`src/rtl/pc_sequencer.sv`:
```
// Program counter, return-address stack and run/halt/fault state for the Reaper core.
// Optional RET_STACK_CHECK_EN: traps stack overflow/underflow into a sticky FAULT state.
module pc_sequencer #(
  parameter int ADDR_WIDTH  = 10,
  parameter int STACK_DEPTH = 16
) (
  input  logic                           Clk,
  input  logic                           Reset,
  input  logic                           Halt,
  input  logic                           Resume,
  input  logic                           Stall,
  input  logic                           Jump_I,
  input  logic                           Jump_R,
  input  logic                           Branch,
  input  logic                           Stack_Enable,
  input  logic                           Stack_Write,
  input  logic                           Branch_Taken,
  input  logic [ADDR_WIDTH-1:0]          Imm_Addr,
  input  logic [ADDR_WIDTH-1:0]          Reg_Addr,
  output logic [ADDR_WIDTH-1:0]          PC,
  output logic                           Halted,
  output logic                           Fault,
  output logic                           Stack_Overflow,
  output logic                           Stack_Underflow,
  output logic [$clog2(STACK_DEPTH):0]   Stack_Count
);
  localparam int PW = $clog2(STACK_DEPTH);
  localparam int CW = PW + 1;
  localparam logic [CW-1:0] FULL = CW'(STACK_DEPTH);

  typedef enum logic [1:0] {RUN, HALTED, FAULT} state_t;

  state_t                state, state_n;
  logic [ADDR_WIDTH-1:0] pc, pc_n, pc_inc, top;
  logic [PW-1:0]         sp, sp_n;
  logic [CW-1:0]         cnt, cnt_n;
  logic                  push;
  logic [ADDR_WIDTH-1:0] stack [STACK_DEPTH];

  assign pc_inc = pc + ADDR_WIDTH'(1);
  // sp points at the next free slot; the top entry sits just below it
  assign top    = stack[sp - PW'(1)];

`ifdef RET_STACK_CHECK_EN
  logic ovf, ovf_n, unf, unf_n;
`endif

  always_comb begin
    state_n = state;
    pc_n    = pc;
    sp_n    = sp;
    cnt_n   = cnt;
    push    = 1'b0;
`ifdef RET_STACK_CHECK_EN
    ovf_n   = ovf;
    unf_n   = unf;
`endif
    case (state)
      RUN: begin
        if (Stall) begin
          state_n = RUN;
        end else if (Halt) begin
          state_n = HALTED;
        end else if (Stack_Enable && Stack_Write) begin
`ifdef RET_STACK_CHECK_EN
          if (cnt == FULL) begin
            ovf_n   = 1'b1;
            state_n = FAULT;
          end else begin
            push  = 1'b1;
            pc_n  = Imm_Addr;
            sp_n  = sp + PW'(1);
            cnt_n = cnt + CW'(1);
          end
`else
          push  = 1'b1;
          pc_n  = Imm_Addr;
          sp_n  = sp + PW'(1);
          cnt_n = (cnt == FULL) ? cnt : cnt + CW'(1);
`endif
        end else if (Stack_Enable) begin
`ifdef RET_STACK_CHECK_EN
          if (cnt == '0) begin
            unf_n   = 1'b1;
            state_n = FAULT;
          end else begin
            pc_n  = top;
            sp_n  = sp - PW'(1);
            cnt_n = cnt - CW'(1);
          end
`else
          pc_n  = top;
          sp_n  = sp - PW'(1);
          cnt_n = (cnt == '0) ? cnt : cnt - CW'(1);
`endif
        end else if (Jump_R) begin
          pc_n = Reg_Addr;
        end else if (Jump_I || (Branch && Branch_Taken)) begin
          pc_n = Imm_Addr;
        end else begin
          pc_n = pc_inc;
        end
      end
      HALTED: begin
        if (Resume) begin
          pc_n    = pc_inc;
          state_n = RUN;
        end
      end
      default: state_n = state;
    endcase
  end

  always_ff @(posedge Clk or posedge Reset) begin
    if (Reset) begin
      state <= RUN;
      pc    <= '0;
      sp    <= '0;
      cnt   <= '0;
    end else begin
      state <= state_n;
      pc    <= pc_n;
      sp    <= sp_n;
      cnt   <= cnt_n;
    end
  end

`ifdef RET_STACK_CHECK_EN
  always_ff @(posedge Clk or posedge Reset) begin
    if (Reset) begin
      ovf <= 1'b0;
      unf <= 1'b0;
    end else begin
      ovf <= ovf_n;
      unf <= unf_n;
    end
  end
  assign Stack_Overflow  = ovf;
  assign Stack_Underflow = unf;
  assign Fault           = (state == FAULT);
`else
  assign Stack_Overflow  = 1'b0;
  assign Stack_Underflow = 1'b0;
  assign Fault           = 1'b0;
`endif

  // Contents are not reset; only the pointer/count define validity
  always_ff @(posedge Clk) begin
    if (push) stack[sp] <= pc_inc;
  end

  assign PC          = pc;
  assign Halted      = (state == HALTED);
  assign Stack_Count = cnt;
endmodule
```
`config.mk`:
```
export PLATFORM = ihp-sg13g2
export DESIGN_NAME = pc_sequencer
export DESIGN_NICKNAME = d
export VERILOG_FILES = /design/src/rtl/pc_sequencer.sv
export SDC_FILE = /design/constraint.sdc
export NUM_CORES = 1
export LEC_CHECK = 0
export BUFFER_PORTS_ARGS = -buffer_cell sg13g2_buf_4
export CORE_UTILIZATION = 60
export CTS_CLUSTER_SIZE = 5
export DETAILED_ROUTE_END_ITERATION = 8
export PLACE_DENSITY = 0.91
export SETUP_SLACK_MARGIN = 0.5
export SYNTH_ARGS = -nofsm -noshare
export SYNTH_HDL_FRONTEND = slang
export SYNTH_SLANG_ARGS = --single-unit
```
`constraint.sdc`:
```
create_clock -name Clk -period 1.8 [get_ports Clk]
set_input_delay 0.09 -clock Clk [delete_from_list [all_inputs] [get_ports Clk]]
set_output_delay 0.09 -clock Clk [all_outputs]
set_load 0.02 [all_outputs]
```
==> results of run 1 <==
[area by class of cell]
cell class	instances	share of cell area [%]
Tie cell	163	4.98
Inverter	13	0.305
Clock buffer	49	6.33
Multi-Input combinational cell	618	32.5
Sequential cell	180	37.2
Timing Repair Buffer	311	18.4
Clock inverter	12	0.275
[per-layer routing]
metal	global-route usage (%)	routed length, microns
Metal4	5.64	15200
Metal5	0.119	1290
Metal3	20.9	25300
Metal2	39.4	25300
[kinds of logic (layout without fill, tap and decap cells)]
family	Yosys count	count (layout)	share of synthesized area [%]
AOI/OAI and AO/OA	240	240	13.8
muxes	60	60	10.2
DFF	180	180	52.9
and+or+nand+nor	294	294	14.4
buffers and inverters	105	385	6.52
xor gates and xnor gates	24	24	2.09
other	2	163	0.0870
[Yosys cell counts (all sizes together)]
| cell type | n | share of area (%) |
|---|---|---|
| dfrbpq | 180 | 53 |
| a21oi | 145 | 7.9 |
| nor2 | 135 | 5.9 |
| buf | 92 | 6.1 |
| nand2 | 63 | 2.8 |
| o21ai | 58 | 3.2 |
| mux4 | 31 | 7.1 |
| mux2 | 29 | 3.2 |
| a22oi | 18 | 1.2 |
| nand2b | 18 | 0.98 |
| and2 | 16 | 0.87 |
| nor2b | 14 | 0.76 |
| inv | 13 | 0.42 |
| xnor2 | 13 | 1.1 |
| a221oi | 12 | 1.0 |
| nand3 | 12 | 0.65 |
| xor2 | 11 | 0.96 |
| nand4 | 10 | 0.65 |
| a21o | 7 | 0.53 |
| nor3 | 7 | 0.42 |
| nor4 | 5 | 0.39 |
| and4 | 4 | 0.35 |
| or2 | 4 | 0.22 |
| or3 | 3 | 0.23 |
| nand3b | 2 | 0.15 |
| and3 | 1 | 0.076 |
| tiehi | 1 | 0.044 |
| tielo | 1 | 0.044 |
[critical path: cells and delay by family, from the launching register on]
| kind | cells | cell delay (ns) |
|---|---|---|
| muxes | 1 | 0.15 |
| DFF | 1 | 0.23 |
| AOI/OAI and AO/OA | 4 | 0.87 |
| buffers and inverters | 3 | 0.31 |
| and+or+nand+nor | 1 | 0.07 |
[through the flow]
stage | total power [uW] | cells
after floorplan | 11100 | 1066
after global placement | 12300 | 1133
after detailed placement | 12500 | 1133
after CTS | 17300 | 1256
after global routing | 19900 | 1346
final | 19700 | 1346
[layout by cell type (no fill, tap or decap), drive strengths merged, types with 6 or more instances in the layout]
cell type and count:
buf 354, dfrbpq 180, tiehi 160, a21oi 145
nor2 135, nand2 63, o21ai 58, mux4 31
mux2 29, inv 25, a22oi 18, nand2b 18
and2 16, nor2b 14, xnor2 13, nand3 12
a221oi 12, xor2 11, nand4 10, a21o 7
nor3 7, dlygate4sd3 6
[flip-flops by register name, summed over array words and instances (netlist names)]
register     flops
PC              10
Stack_Count      5
sp               4
stack          160
state            1
[power breakdown]
part	switching [uW]	internal, uW	total (uW)
logic	4010	3140	7150
clock network	1560	2670	4220
registers	979	7380	8350
total	6550	13200	19700
[timing repair]
item / 4_1_cts / 5_1_grt
endpoints found under the hold margin: 4 / 0
endpoints found under the setup margin: 176 / 176
resized for setup: 117 / 339
hold buffers: 6 / 0
pin swaps: 23 / 35
setup buffers: 56 / 90
[how the worst max path moves through the flow]
stage,start,endpoint,slack [ns],cells after the start
floorplan,PC[0]$_DFFE_PP0P_,PC[9]$_DFFE_PP0P_,0.49,9
global placement,state[0]$_DFFE_PP0P_,stack[15][8]$_DFFE_PP_,0.20,6
detailed placement,state[0]$_DFFE_PP0P_,stack[15][4]$_DFFE_PP_,0.15,6
CTS,sp[0]$_DFFE_PP0P_,PC[0]$_DFFE_PP0P_,0.43,9
global route,sp[0]$_DFFE_PP0P_,PC[6]$_DFFE_PP0P_,0.04,9
finish,sp[0]$_DFFE_PP0P_,PC[6]$_DFFE_PP0P_,0.02,9
==> impl_results.md, run 1 <==
* Worst setup SP type: flop
* Max-capacitance violation count at 0
* Worst min-delay path endpoint: PC[1]$_DFFE_PP0P_
* Master of the slowest instance on the critical path: a221oi_1
* Required time of the critical path at 2.05 ns
* Total of buffers placed on input and output ports at 46
* Leakage power of the design at 0.517 uW
* Setup slack of the worst register-to-register path at 0.02 ns
* Detail-routed via count per cell at 8.25
* Actual slew at the worst max-slew pin at 0.412 ns
* Worst reg2reg startpoint: sp[0]$_DFFE_PP0P_
* Number of distinct library cells after synthesis at 36
* Placement-stage cell area at 0.0184 sq mm
* Count of nets left with antenna violations after detail routing at 0
* Pin count of the biggest net entering global routing at 17
* Cell count after synthesis at between 900 and 1000
* Floorplan die area at 0.0407 sq mm
* Count of H-tree levels built during CTS at 5
* Via count of the first global-routing pass at 9047
* Power density relative to cell area at approximately 830 mW/mm^2
* Unrepaired setup endpoints after global routing: yes
* R2R Path End: PC[6]$_DFFE_PP0P_
* Overall track demand over capacity in global routing at 15.8%
* Number of ports placed on the die boundary at 50
* Largest stage delay on the critical path at 0.38 ns
* Wire length of the first global-routing pass at 72500 microns
* Kind of capture point of the worst setup path: flop
* Clk buf depth at 3
* Maximum clock rate at around 560 MHz
* Fin Clk Skew at 0.00984 ns
* Largest fanout on the critical path at 5
* Total number of yosys warnings at 1
* Area added between synthesis and finish at 42.5%
* Min-Delay Startpoint: Imm_Addr[1]
* Source-to-sink clock delay at the later pin of the worst-skew pair at between 0.3 and 0.4 ns
* Residual DRC count at 0
* Net total in the final layout at 1367
* Number of flip-flops and latches in the synthesized netlist at between 150 and 200
* Post-route cell area at 0.0238 sq mm
* Routed vias at 11100
* Pins over their fanout limit at 1
* Number of tap instances at 0
* Grt ovf at 0
* Initial DRC count at 2124
* Setup total negative slack at 0 ns
* HPWL Detailed at about 25000 microns
* Core occupancy in the finished layout at around nine tenths
* Proportion of layout cells with a drive suffix above 1 at 35.7%
* Violated checks: fanout limit
* Total wire length after detailed routing at around 67000 microns
* Number of detailed-routing iterations run before antenna repair at 5
* Footprint of the flip-flops and latches at 0.00884 sq mm
* Register area share after synthesis at 52.9%
* Footprint of the multi-input gates at 0.00772 sq mm
* Final critical delay including setup and external delays at 1.78 ns
* Filler cell count at 471
* Number of placement rows at 43
* Path category of the worst min-delay check: input pin to flop
* Clk Tree Root Cell: buf_8
* Normalized max-slew margin at 83.6%
* Start-to-end type of the worst setup path: flop to flop
* Final weighted congestion of routability-driven global placement at 0.527
* Tcrit/Tclk final at 98.6%
* Starting density of the core at between 60% and 70%
* IR Drop Worst-Case VDD at ~9800 uV
* Count of final hold-check violations at 0
* Number of setup violations in the final report at 0
* Antenna violations before repair at 0
* Worst reg2reg path depth at 9
* Average wire per cell in the routed design at 49.9 microns
* Clock Pin Slew Worst Setup and Hold Paths at 0.03 ns
* Height of the chip at 202 microns
* Final Max Tran Viols at 0
* Final worst setup slack at 0.0249 ns
* Clock tree from TritonCTS: done
* Post-synthesis area per instance at 18.4 sq um
* Mapped cell area at 0.0167 sq mm
* Number of antenna repair diodes at 0
* Horiz. Die Dim at 202 microns
* Worst slack, placed at 0.154 ns
* Result of the run: finished with violations
* Number of buffers created by CTS at 49
* Ordered cell list for the critical path: buf_8, buf_2, buf_8, mux4_1, nand2_1, o21ai_1, a221oi_1, a21o_1, o21ai_1
* Total number of clock tree sinks at 180
* Core Area at 0.0270 sq mm
* Number of cells on the worst hold path at 4
* Min Hold Slack at slightly above 0.08 ns
* Data arrival time of the critical path at roughly 2.0 ns
No activity file was read; power rests on OpenSTA's default activity.
==> run 2: changes to the inputs <==
BUFFER_PORTS_ARGS = unset   (was -buffer_cell sg13g2_buf_4)
CTS_BUF_LIST = sg13g2_buf_16   (was unset)
DONT_BUFFER_PORTS = 1   (was unset)
PLACE_DENSITY = 0.89   (was 0.91)
clock period = 2.3 ns   (was 1.8 ns; I/O delays follow)
==> impl_results.md, run 2 (synthesized netlist as in run 1, its figures left out) <==
* Clk Tree Root Cell: buf_16
* Tcrit/Tclk final at roughly four fifths
* Floorplan die area at a little over 0.04 sq mm
* Number of ports placed on the die boundary at 50
* Source-to-sink clock delay at the later pin of the worst-skew pair at 0.31 ns
* Final weighted congestion of routability-driven global placement at 0.547
* Filler cell count at 951
* Net total in the final layout at 1172
* Post-route cell area at 0.0201 sq mm
* Setup slack of the worst register-to-register path at 0.45 ns
* Part of the total power dissipated in the clock network at 30.2%
* Total wire length after detailed routing at between 40000 and 50000 microns
* Data arrival time of the critical path at 2.03 ns
* IR Drop Worst-Case VDD at about 6700 uV
* Largest fanout on the critical path at 8
* Number of antenna repair diodes at 0
* Largest reg by FF count: stack
* Overall track demand over capacity in global routing at 13.0%
* Gate family responsible for the most delay along the worst path: simple AND/OR/NAND/NOR gates
* Path category of the worst min-delay check: input pin to flop
* Commonest non-fill, non-tap cells in the layout: dfrbpq_1, tiehi, a21oi_1
* Min-Delay Startpoint: Stack_Enable
* Number of setup violations in the final report at 0
* Detail-routed via count per cell at 7.63
* Total number of clock tree sinks at 180
* Average wire per cell in the routed design at 39.0 microns
* Actual slew at the worst max-slew pin at 0.467 ns
* Relative contribution of combinational cells to total power at between 20% and 30%
* Switching Share at 27.9%
* Number of tap instances at 0
* Starting density of the core at 61.8%
* Number of placement rows at 43
* Routed vias at 8778
* Fin Clk Skew at between 0.02 and 0.03 ns
* Number of buffers created by CTS at 49
* Via count of the first global-routing pass at 7857
* R2R Path End: stack[6][7]$_DFFE_PP_
* Area added between synthesis and finish at 20.7%
* Switching pwr at 4050 uW
* Share of total power in sequential cells at 44.6%
* Total of buffers placed on input and output ports at 0
* Horiz. Die Dim at 202 microns
* Count of buffer and inverter cells on the critical path at 2
* Antenna violations before repair at 0
* Normalized max-slew margin at 81.4%
* Count of nets left with antenna violations after detail routing at 0
* Final critical delay including setup and external delays at roughly 1.9 ns
* Residual DRC count at 0
* Internal power of the cells at 10500 uW
* Initial DRC count at 952
* Clock Pin Slew Worst Setup and Hold Paths at ~0.020 ns
* Max-capacitance violation count at 0
* Ordered cell list for the critical path: or3_2, nor3_1, and2_1, nor2b_2, buf_2, buf_1, nor2_1, a21oi_1
* Required time of the critical path at 2.48 ns
* Global routing Metal3 resource utilization at 17.5%
* Proportion of layout cells with a drive suffix above 1 at around 7.3%
* Layer with the highest usage after global routing: Metal2
* Kind of capture point of the worst setup path: flop
* Placement-stage cell area at 0.0175 sq mm
* Worst reg2reg path depth at 8
* Core Area at 0.0270 sq mm
* HPWL Detailed at 24300 microns
* Power density relative to cell area at around 720 mW/mm^2
* Number of cells on the worst hold path at 2
* Largest stage delay on the critical path at 0.29 ns
* Wire length of the first global-routing pass at 60600 microns
* Pins over their fanout limit at 1
* Setup total negative slack at 0 ns
* Start-to-end type of the worst setup path: flop to flop
* Grt ovf at 0
* Number of detailed-routing iterations run before antenna repair at 7
* Count of H-tree levels built during CTS at 5
* Number of flip-flops in the largest register at 160
* Unrepaired setup endpoints after global routing: yes
* Commonest non-fill, non-tap cell in the layout: dfrbpq_1
* Worst min-delay path endpoint: PC[6]$_DFFE_PP0P_
* Pin count of the biggest net entering global routing at 24
* Global-route Metal2 utilization at between 30% and 40%
* Worst setup SP type: flop
* Final Max Tran Viols at 0
* Result of the run: finished with violations
* Master of the slowest instance on the critical path: or3_2
* Height of the chip at a little over 200 microns
* Worst reg2reg startpoint: state[0]$_DFFE_PP0P_
* Clock tree from TritonCTS: done
* Clk buf depth at 3
* Leakage power of the design at 0.612 uW
* Count of final hold-check violations at 0
* Metal4 Resource Use GR at around 3%
* Maximum clock rate at 539 MHz
* Violated checks: fanout limit
run 2: worst register-to-register path: stages, from the launching register on:
cell	delay (ns)
dfrbpq_1	0.26
or3_2	0.29
nor3_1	0.22
and2_1	0.21
nor2b_2	0.22
buf_2	0.17
buf_1	0.20
nor2_1	0.09
a21oi_1	0.07
run 2: per-layer routing:
| metal | part of all wire, % | wire (microns) | vias to the layer above |
|---|---|---|---|
| Metal1 | - | - | 3646 |
| Metal2 | 44 | 19900 | 4136 |
| Metal3 | 37 | 16700 | 942 |
| Metal4 | 18 | 8090 | 54 |
| Metal5 | 0.61 | 274 | - |
run 2: area by class of cell:
| cell class | instances | area, sq um | area share, % |
|---|---|---|---|
| flip-flops and latches | 180 | 8820 | 43.8 |
| multi-input cells | 618 | 6800 | 33.8 |
| clock buffers | 49 | 2220 | 11.0 |
| tie cells | 163 | 1180 | 5.88 |
| repair buffers | 116 | 963 | 4.79 |
| inverters | 13 | 70.8 | 0.352 |
| clock inverters | 12 | 65.3 | 0.325 |
run 2: repair_timing:
| item | CTS | global route |
|---|---|---|
| endpoints found under the setup margin | 27 | 52 |
| hold endpoints to repair | 3 | 0 |
| setup buffers | 5 | 19 |
| hold buffers | 6 | 0 |
| gates resized for setup | 6 | 14 |
| pin swaps | 2 | 3 |
run 2: power by group through the flow:
stage	registers [uW]	logic (uW)	clock network (uW)
4_1_cts	6410	3330	4340
3_5_place_dp	6380	3110	0
5_1_grt	6530	3820	4510
6_report	6470	3660	4390
2_1_floorplan	6120	2600	0
3_3_place_gp	6340	3020	0
run 2: worst max path at each step:
| stage | startpoint | to | cells after the start |
|---|---|---|---|
| 2_1_floorplan | PC[0]$_DFFE_PP0P_ | PC[9]$_DFFE_PP0P_ | 9 |
| 3_3_place_gp | PC[2]$_DFFE_PP0P_ | stack[10][8]$_DFFE_PP_ | 5 |
| 3_5_place_dp | PC[1]$_DFFE_PP0P_ | stack[15][8]$_DFFE_PP_ | 5 |
| 4_1_cts | state[0]$_DFFE_PP0P_ | stack[6][8]$_DFFE_PP_ | 8 |
| 5_1_grt | state[0]$_DFFE_PP0P_ | stack[14][1]$_DFFE_PP_ | 7 |
| 6_report | state[0]$_DFFE_PP0P_ | stack[6][7]$_DFFE_PP_ | 8 |
run 2: stage by stage:
| stage | hold WS [ns] | total power, uW | util [%] | setup slack (ns) | cells |
|---|---|---|---|---|---|
| floorplan | 0.238 | 8720 | - | 0.919 | 1066 |
| global placement | 0.243 | 9360 | 64.7 | 0.535 | 1060 |
| detailed placement | 0.248 | 9490 | 64.7 | 0.512 | 1060 |
| CTS | 0.00632 | 14100 | 73.8 | 0.507 | 1132 |
| global route | -0.0147 | 14900 | 74.6 | 0.388 | 1151 |
| finish | 0.0419 | 14500 | 74.6 | 0.446 | 1151 |
==> run 3: changes to the inputs <==
CORE_UTILIZATION = 56   (was 60)
PLACE_DENSITY = 0.88   (was 0.89)
clock period = 1.5 ns   (was 2.3 ns; I/O delays follow)
==> impl_results.md, run 3 (synthesized netlist as in run 1, its figures left out) <==
* Result of the run: finished with violations
* Violated checks: fanout limit, setup timing
* Footprint of the multi-input gates at roughly 0.0080 sq mm
* Count of H-tree levels built during CTS at 5
* Largest fanout on the critical path at 6
* Routed vias at 11200
* Number of ports placed on the die boundary at 50
* Starting density of the core at 56.9%
* Overall track demand over capacity in global routing at 18.8%
* Start-to-end type of the worst setup path: flop to flop
* Clk Tree Root Cell: buf_16
* Worst setup SP type: flop
* Residual DRC count at 0
* Final critical delay including setup and external delays at around 1.8 ns
* Core occupancy in the finished layout at 87.6%
* Final weighted congestion of routability-driven global placement at 0.452
* Net total in the final layout at 1355
* Number of detailed-routing iterations run before antenna repair at 7
* Detail-routed via count per cell at 8.42
* Area added between synthesis and finish at 54.0%
* Data arrival time of the critical path at 1.98 ns
* Max-capacitance violation count at 0
* Normalized max-slew margin at 83.5%
* Count of final hold-check violations at 0
* Power density relative to cell area at 1040 mW/mm^2
* Overall power consumption at 26700 uW
* Post-route cell area at roughly 0.026 sq mm
* Commonest non-fill, non-tap cell in the layout: dfrbpq_1
* Commonest non-fill, non-tap cells in the layout: dfrbpq_1, tiehi, a21oi_2
* Grt ovf at 0
* Clock tree from TritonCTS: done
* Tcrit/Tclk final at 122%
* Total number of clock tree sinks at 180
* Worst slack, placed at about 0.053 ns
* Total wire length after detailed routing at 75000 microns
* Clock Pin Slew Worst Setup and Hold Paths at about 0.03 ns
* Footprint of the flip-flops and latches at 0.00883 sq mm
* Final Max Tran Viols at 0
* Antenna violations before repair at 0
* Count of nets left with antenna violations after detail routing at 0
* Source-to-sink clock delay at the later pin of the worst-skew pair at 0.30 ns
* Pins over their fanout limit at 1
* Floorplan die area at 0.0431 sq mm
* Leakage power of the design at roughly 0.6 uW
* Largest reg by FF count: stack
* Total of buffers placed on input and output ports at 0
* Unrepaired setup endpoints after global routing: yes
* Number of placement rows at 45
* Number of antenna repair diodes at 0
* Fin Clk Skew at between 0.015 and 0.02 ns
* Number of tap instances at 0
* Pin count of the biggest net entering global routing at 23
* Horiz. Die Dim at 208 microns
* Number of setup violations in the final report at 68
* Kind of capture point of the worst setup path: flop
* Final worst setup slack at -0.335 ns
* Required time of the critical path at 1.64 ns
* Maximum clock rate at ~540 MHz
* HPWL Detailed at 25200 microns
* Via count of the first global-routing pass at 9792
* Wire length of the first global-routing pass at 86100 microns
* Average wire per cell in the routed design at 56.2 microns
* Placement-stage cell area at 0.0182 sq mm
* Filler cell count at 507
* Path category of the worst min-delay check: input pin to flop
* IR Drop Worst-Case VDD at 16800 uV
* Core Area at between 0.02 and 0.03 sq mm
* Number of flip-flops in the largest register at 160
* Setup slack of the worst register-to-register path at -0.34 ns
* Actual slew at the worst max-slew pin at 0.413 ns
* Height of the chip at slightly above 200 microns
* Clk buf depth at 3
* Initial DRC count at 1851
* Proportion of layout cells with a drive suffix above 1 at roughly two fifths
* Number of buffers created by CTS at between 40 and 50
run 3: cell types whose count changed in the layout (fill, tap and decap cells not counted), moves of 9 or more:
cell	previous run	this run
a21oi_1	145	26
a21oi_2	0	119
nor2_1	132	20
nor2_2	3	115
buf_8	2	96
buf_2	15	59
buf_16	49	82
nand2_1	61	31
nand2_2	2	32
and2_1	14	5
and2_2	2	11
run 3: final timing paths:
path,start,to,cells past startpoint
min,Reg_Addr[4],PC[4]$_DFFE_PP0P_,3
max in group asynchronous,Reset,PC[4]$_DFFE_PP0P_,2
min in group asynchronous,Reset,Stack_Count[2]$_DFFE_PP0P_,1
min reg2reg,stack[3][6]$_DFFE_PP_,stack[3][6]$_DFFE_PP_,2
max,sp[1]$_DFFE_PP0P_,PC[7]$_DFFE_PP0P_,11
max reg2reg,sp[1]$_DFFE_PP0P_,PC[7]$_DFFE_PP0P_,11
run 3: critical path, cell delays in order, from the launching register on:
cell,delay [ns]
dfrbpq_2,0.23
buf_2,0.12
nor2_2,0.11
buf_1,0.15
buf_2,0.11
buf_2,0.08
xnor2_1,0.17
buf_4,0.19
nand2_2,0.05
nand4_1,0.08
nand4_1,0.20
a21oi_1,0.20
run 3: stage by stage:
step / cells / hold WS [ns] / TNS [ns]
2_1_floorplan: 1066 / 0.198 / 0
3_3_place_gp: 1109 / 0.201 / 0
3_5_place_dp: 1109 / 0.203 / 0
4_1_cts: 1281 / 0.00148 / 0
5_1_grt: 1334 / 0.0533 / -6.39
6_report: 1334 / 0.0787 / -6.76
run 3: report_power, final:
group	internal (uW)	total (uW)	switching, uW
Clock	4770	7010	2240
Combinational	4170	9490	5320
Sequential	8860	10200	1360
run 3: cell type report:
cell class	count	area share, %
tie	163	4.61
timing repair buffer	299	20.5
clock inverter	12	0.254
multi-input combinational	618	31.3
inverter	13	0.283
clock buffer	49	8.65
sequential	180	34.4
run 3: metal layers:
layer   wire length [microns]  part of all wire [%]  global-route usage (%)  vias to the layer above
Metal5                   1230                   1.6                   0.263                        -
Metal4                  17600                    24                    9.05                      268
Metal2                  28200                    38                    45.3                     5292
Metal3                  27900                    37                    23.7                     1651
Metal1                      -                     -                       -                     4020
run 3: repair_timing:
| action | 4_1_cts | 5_1_grt |
|---|---|---|
| setup buffers | 100 | 52 |
| hold buffers | 11 | 1 |
| endpoints found under the hold margin | 9 | 1 |
| pin swaps | 54 | 44 |
| endpoints found under the setup margin | 179 | 180 |
| gates cloned | 0 | 0 |
| resized for setup | 396 | 183 |
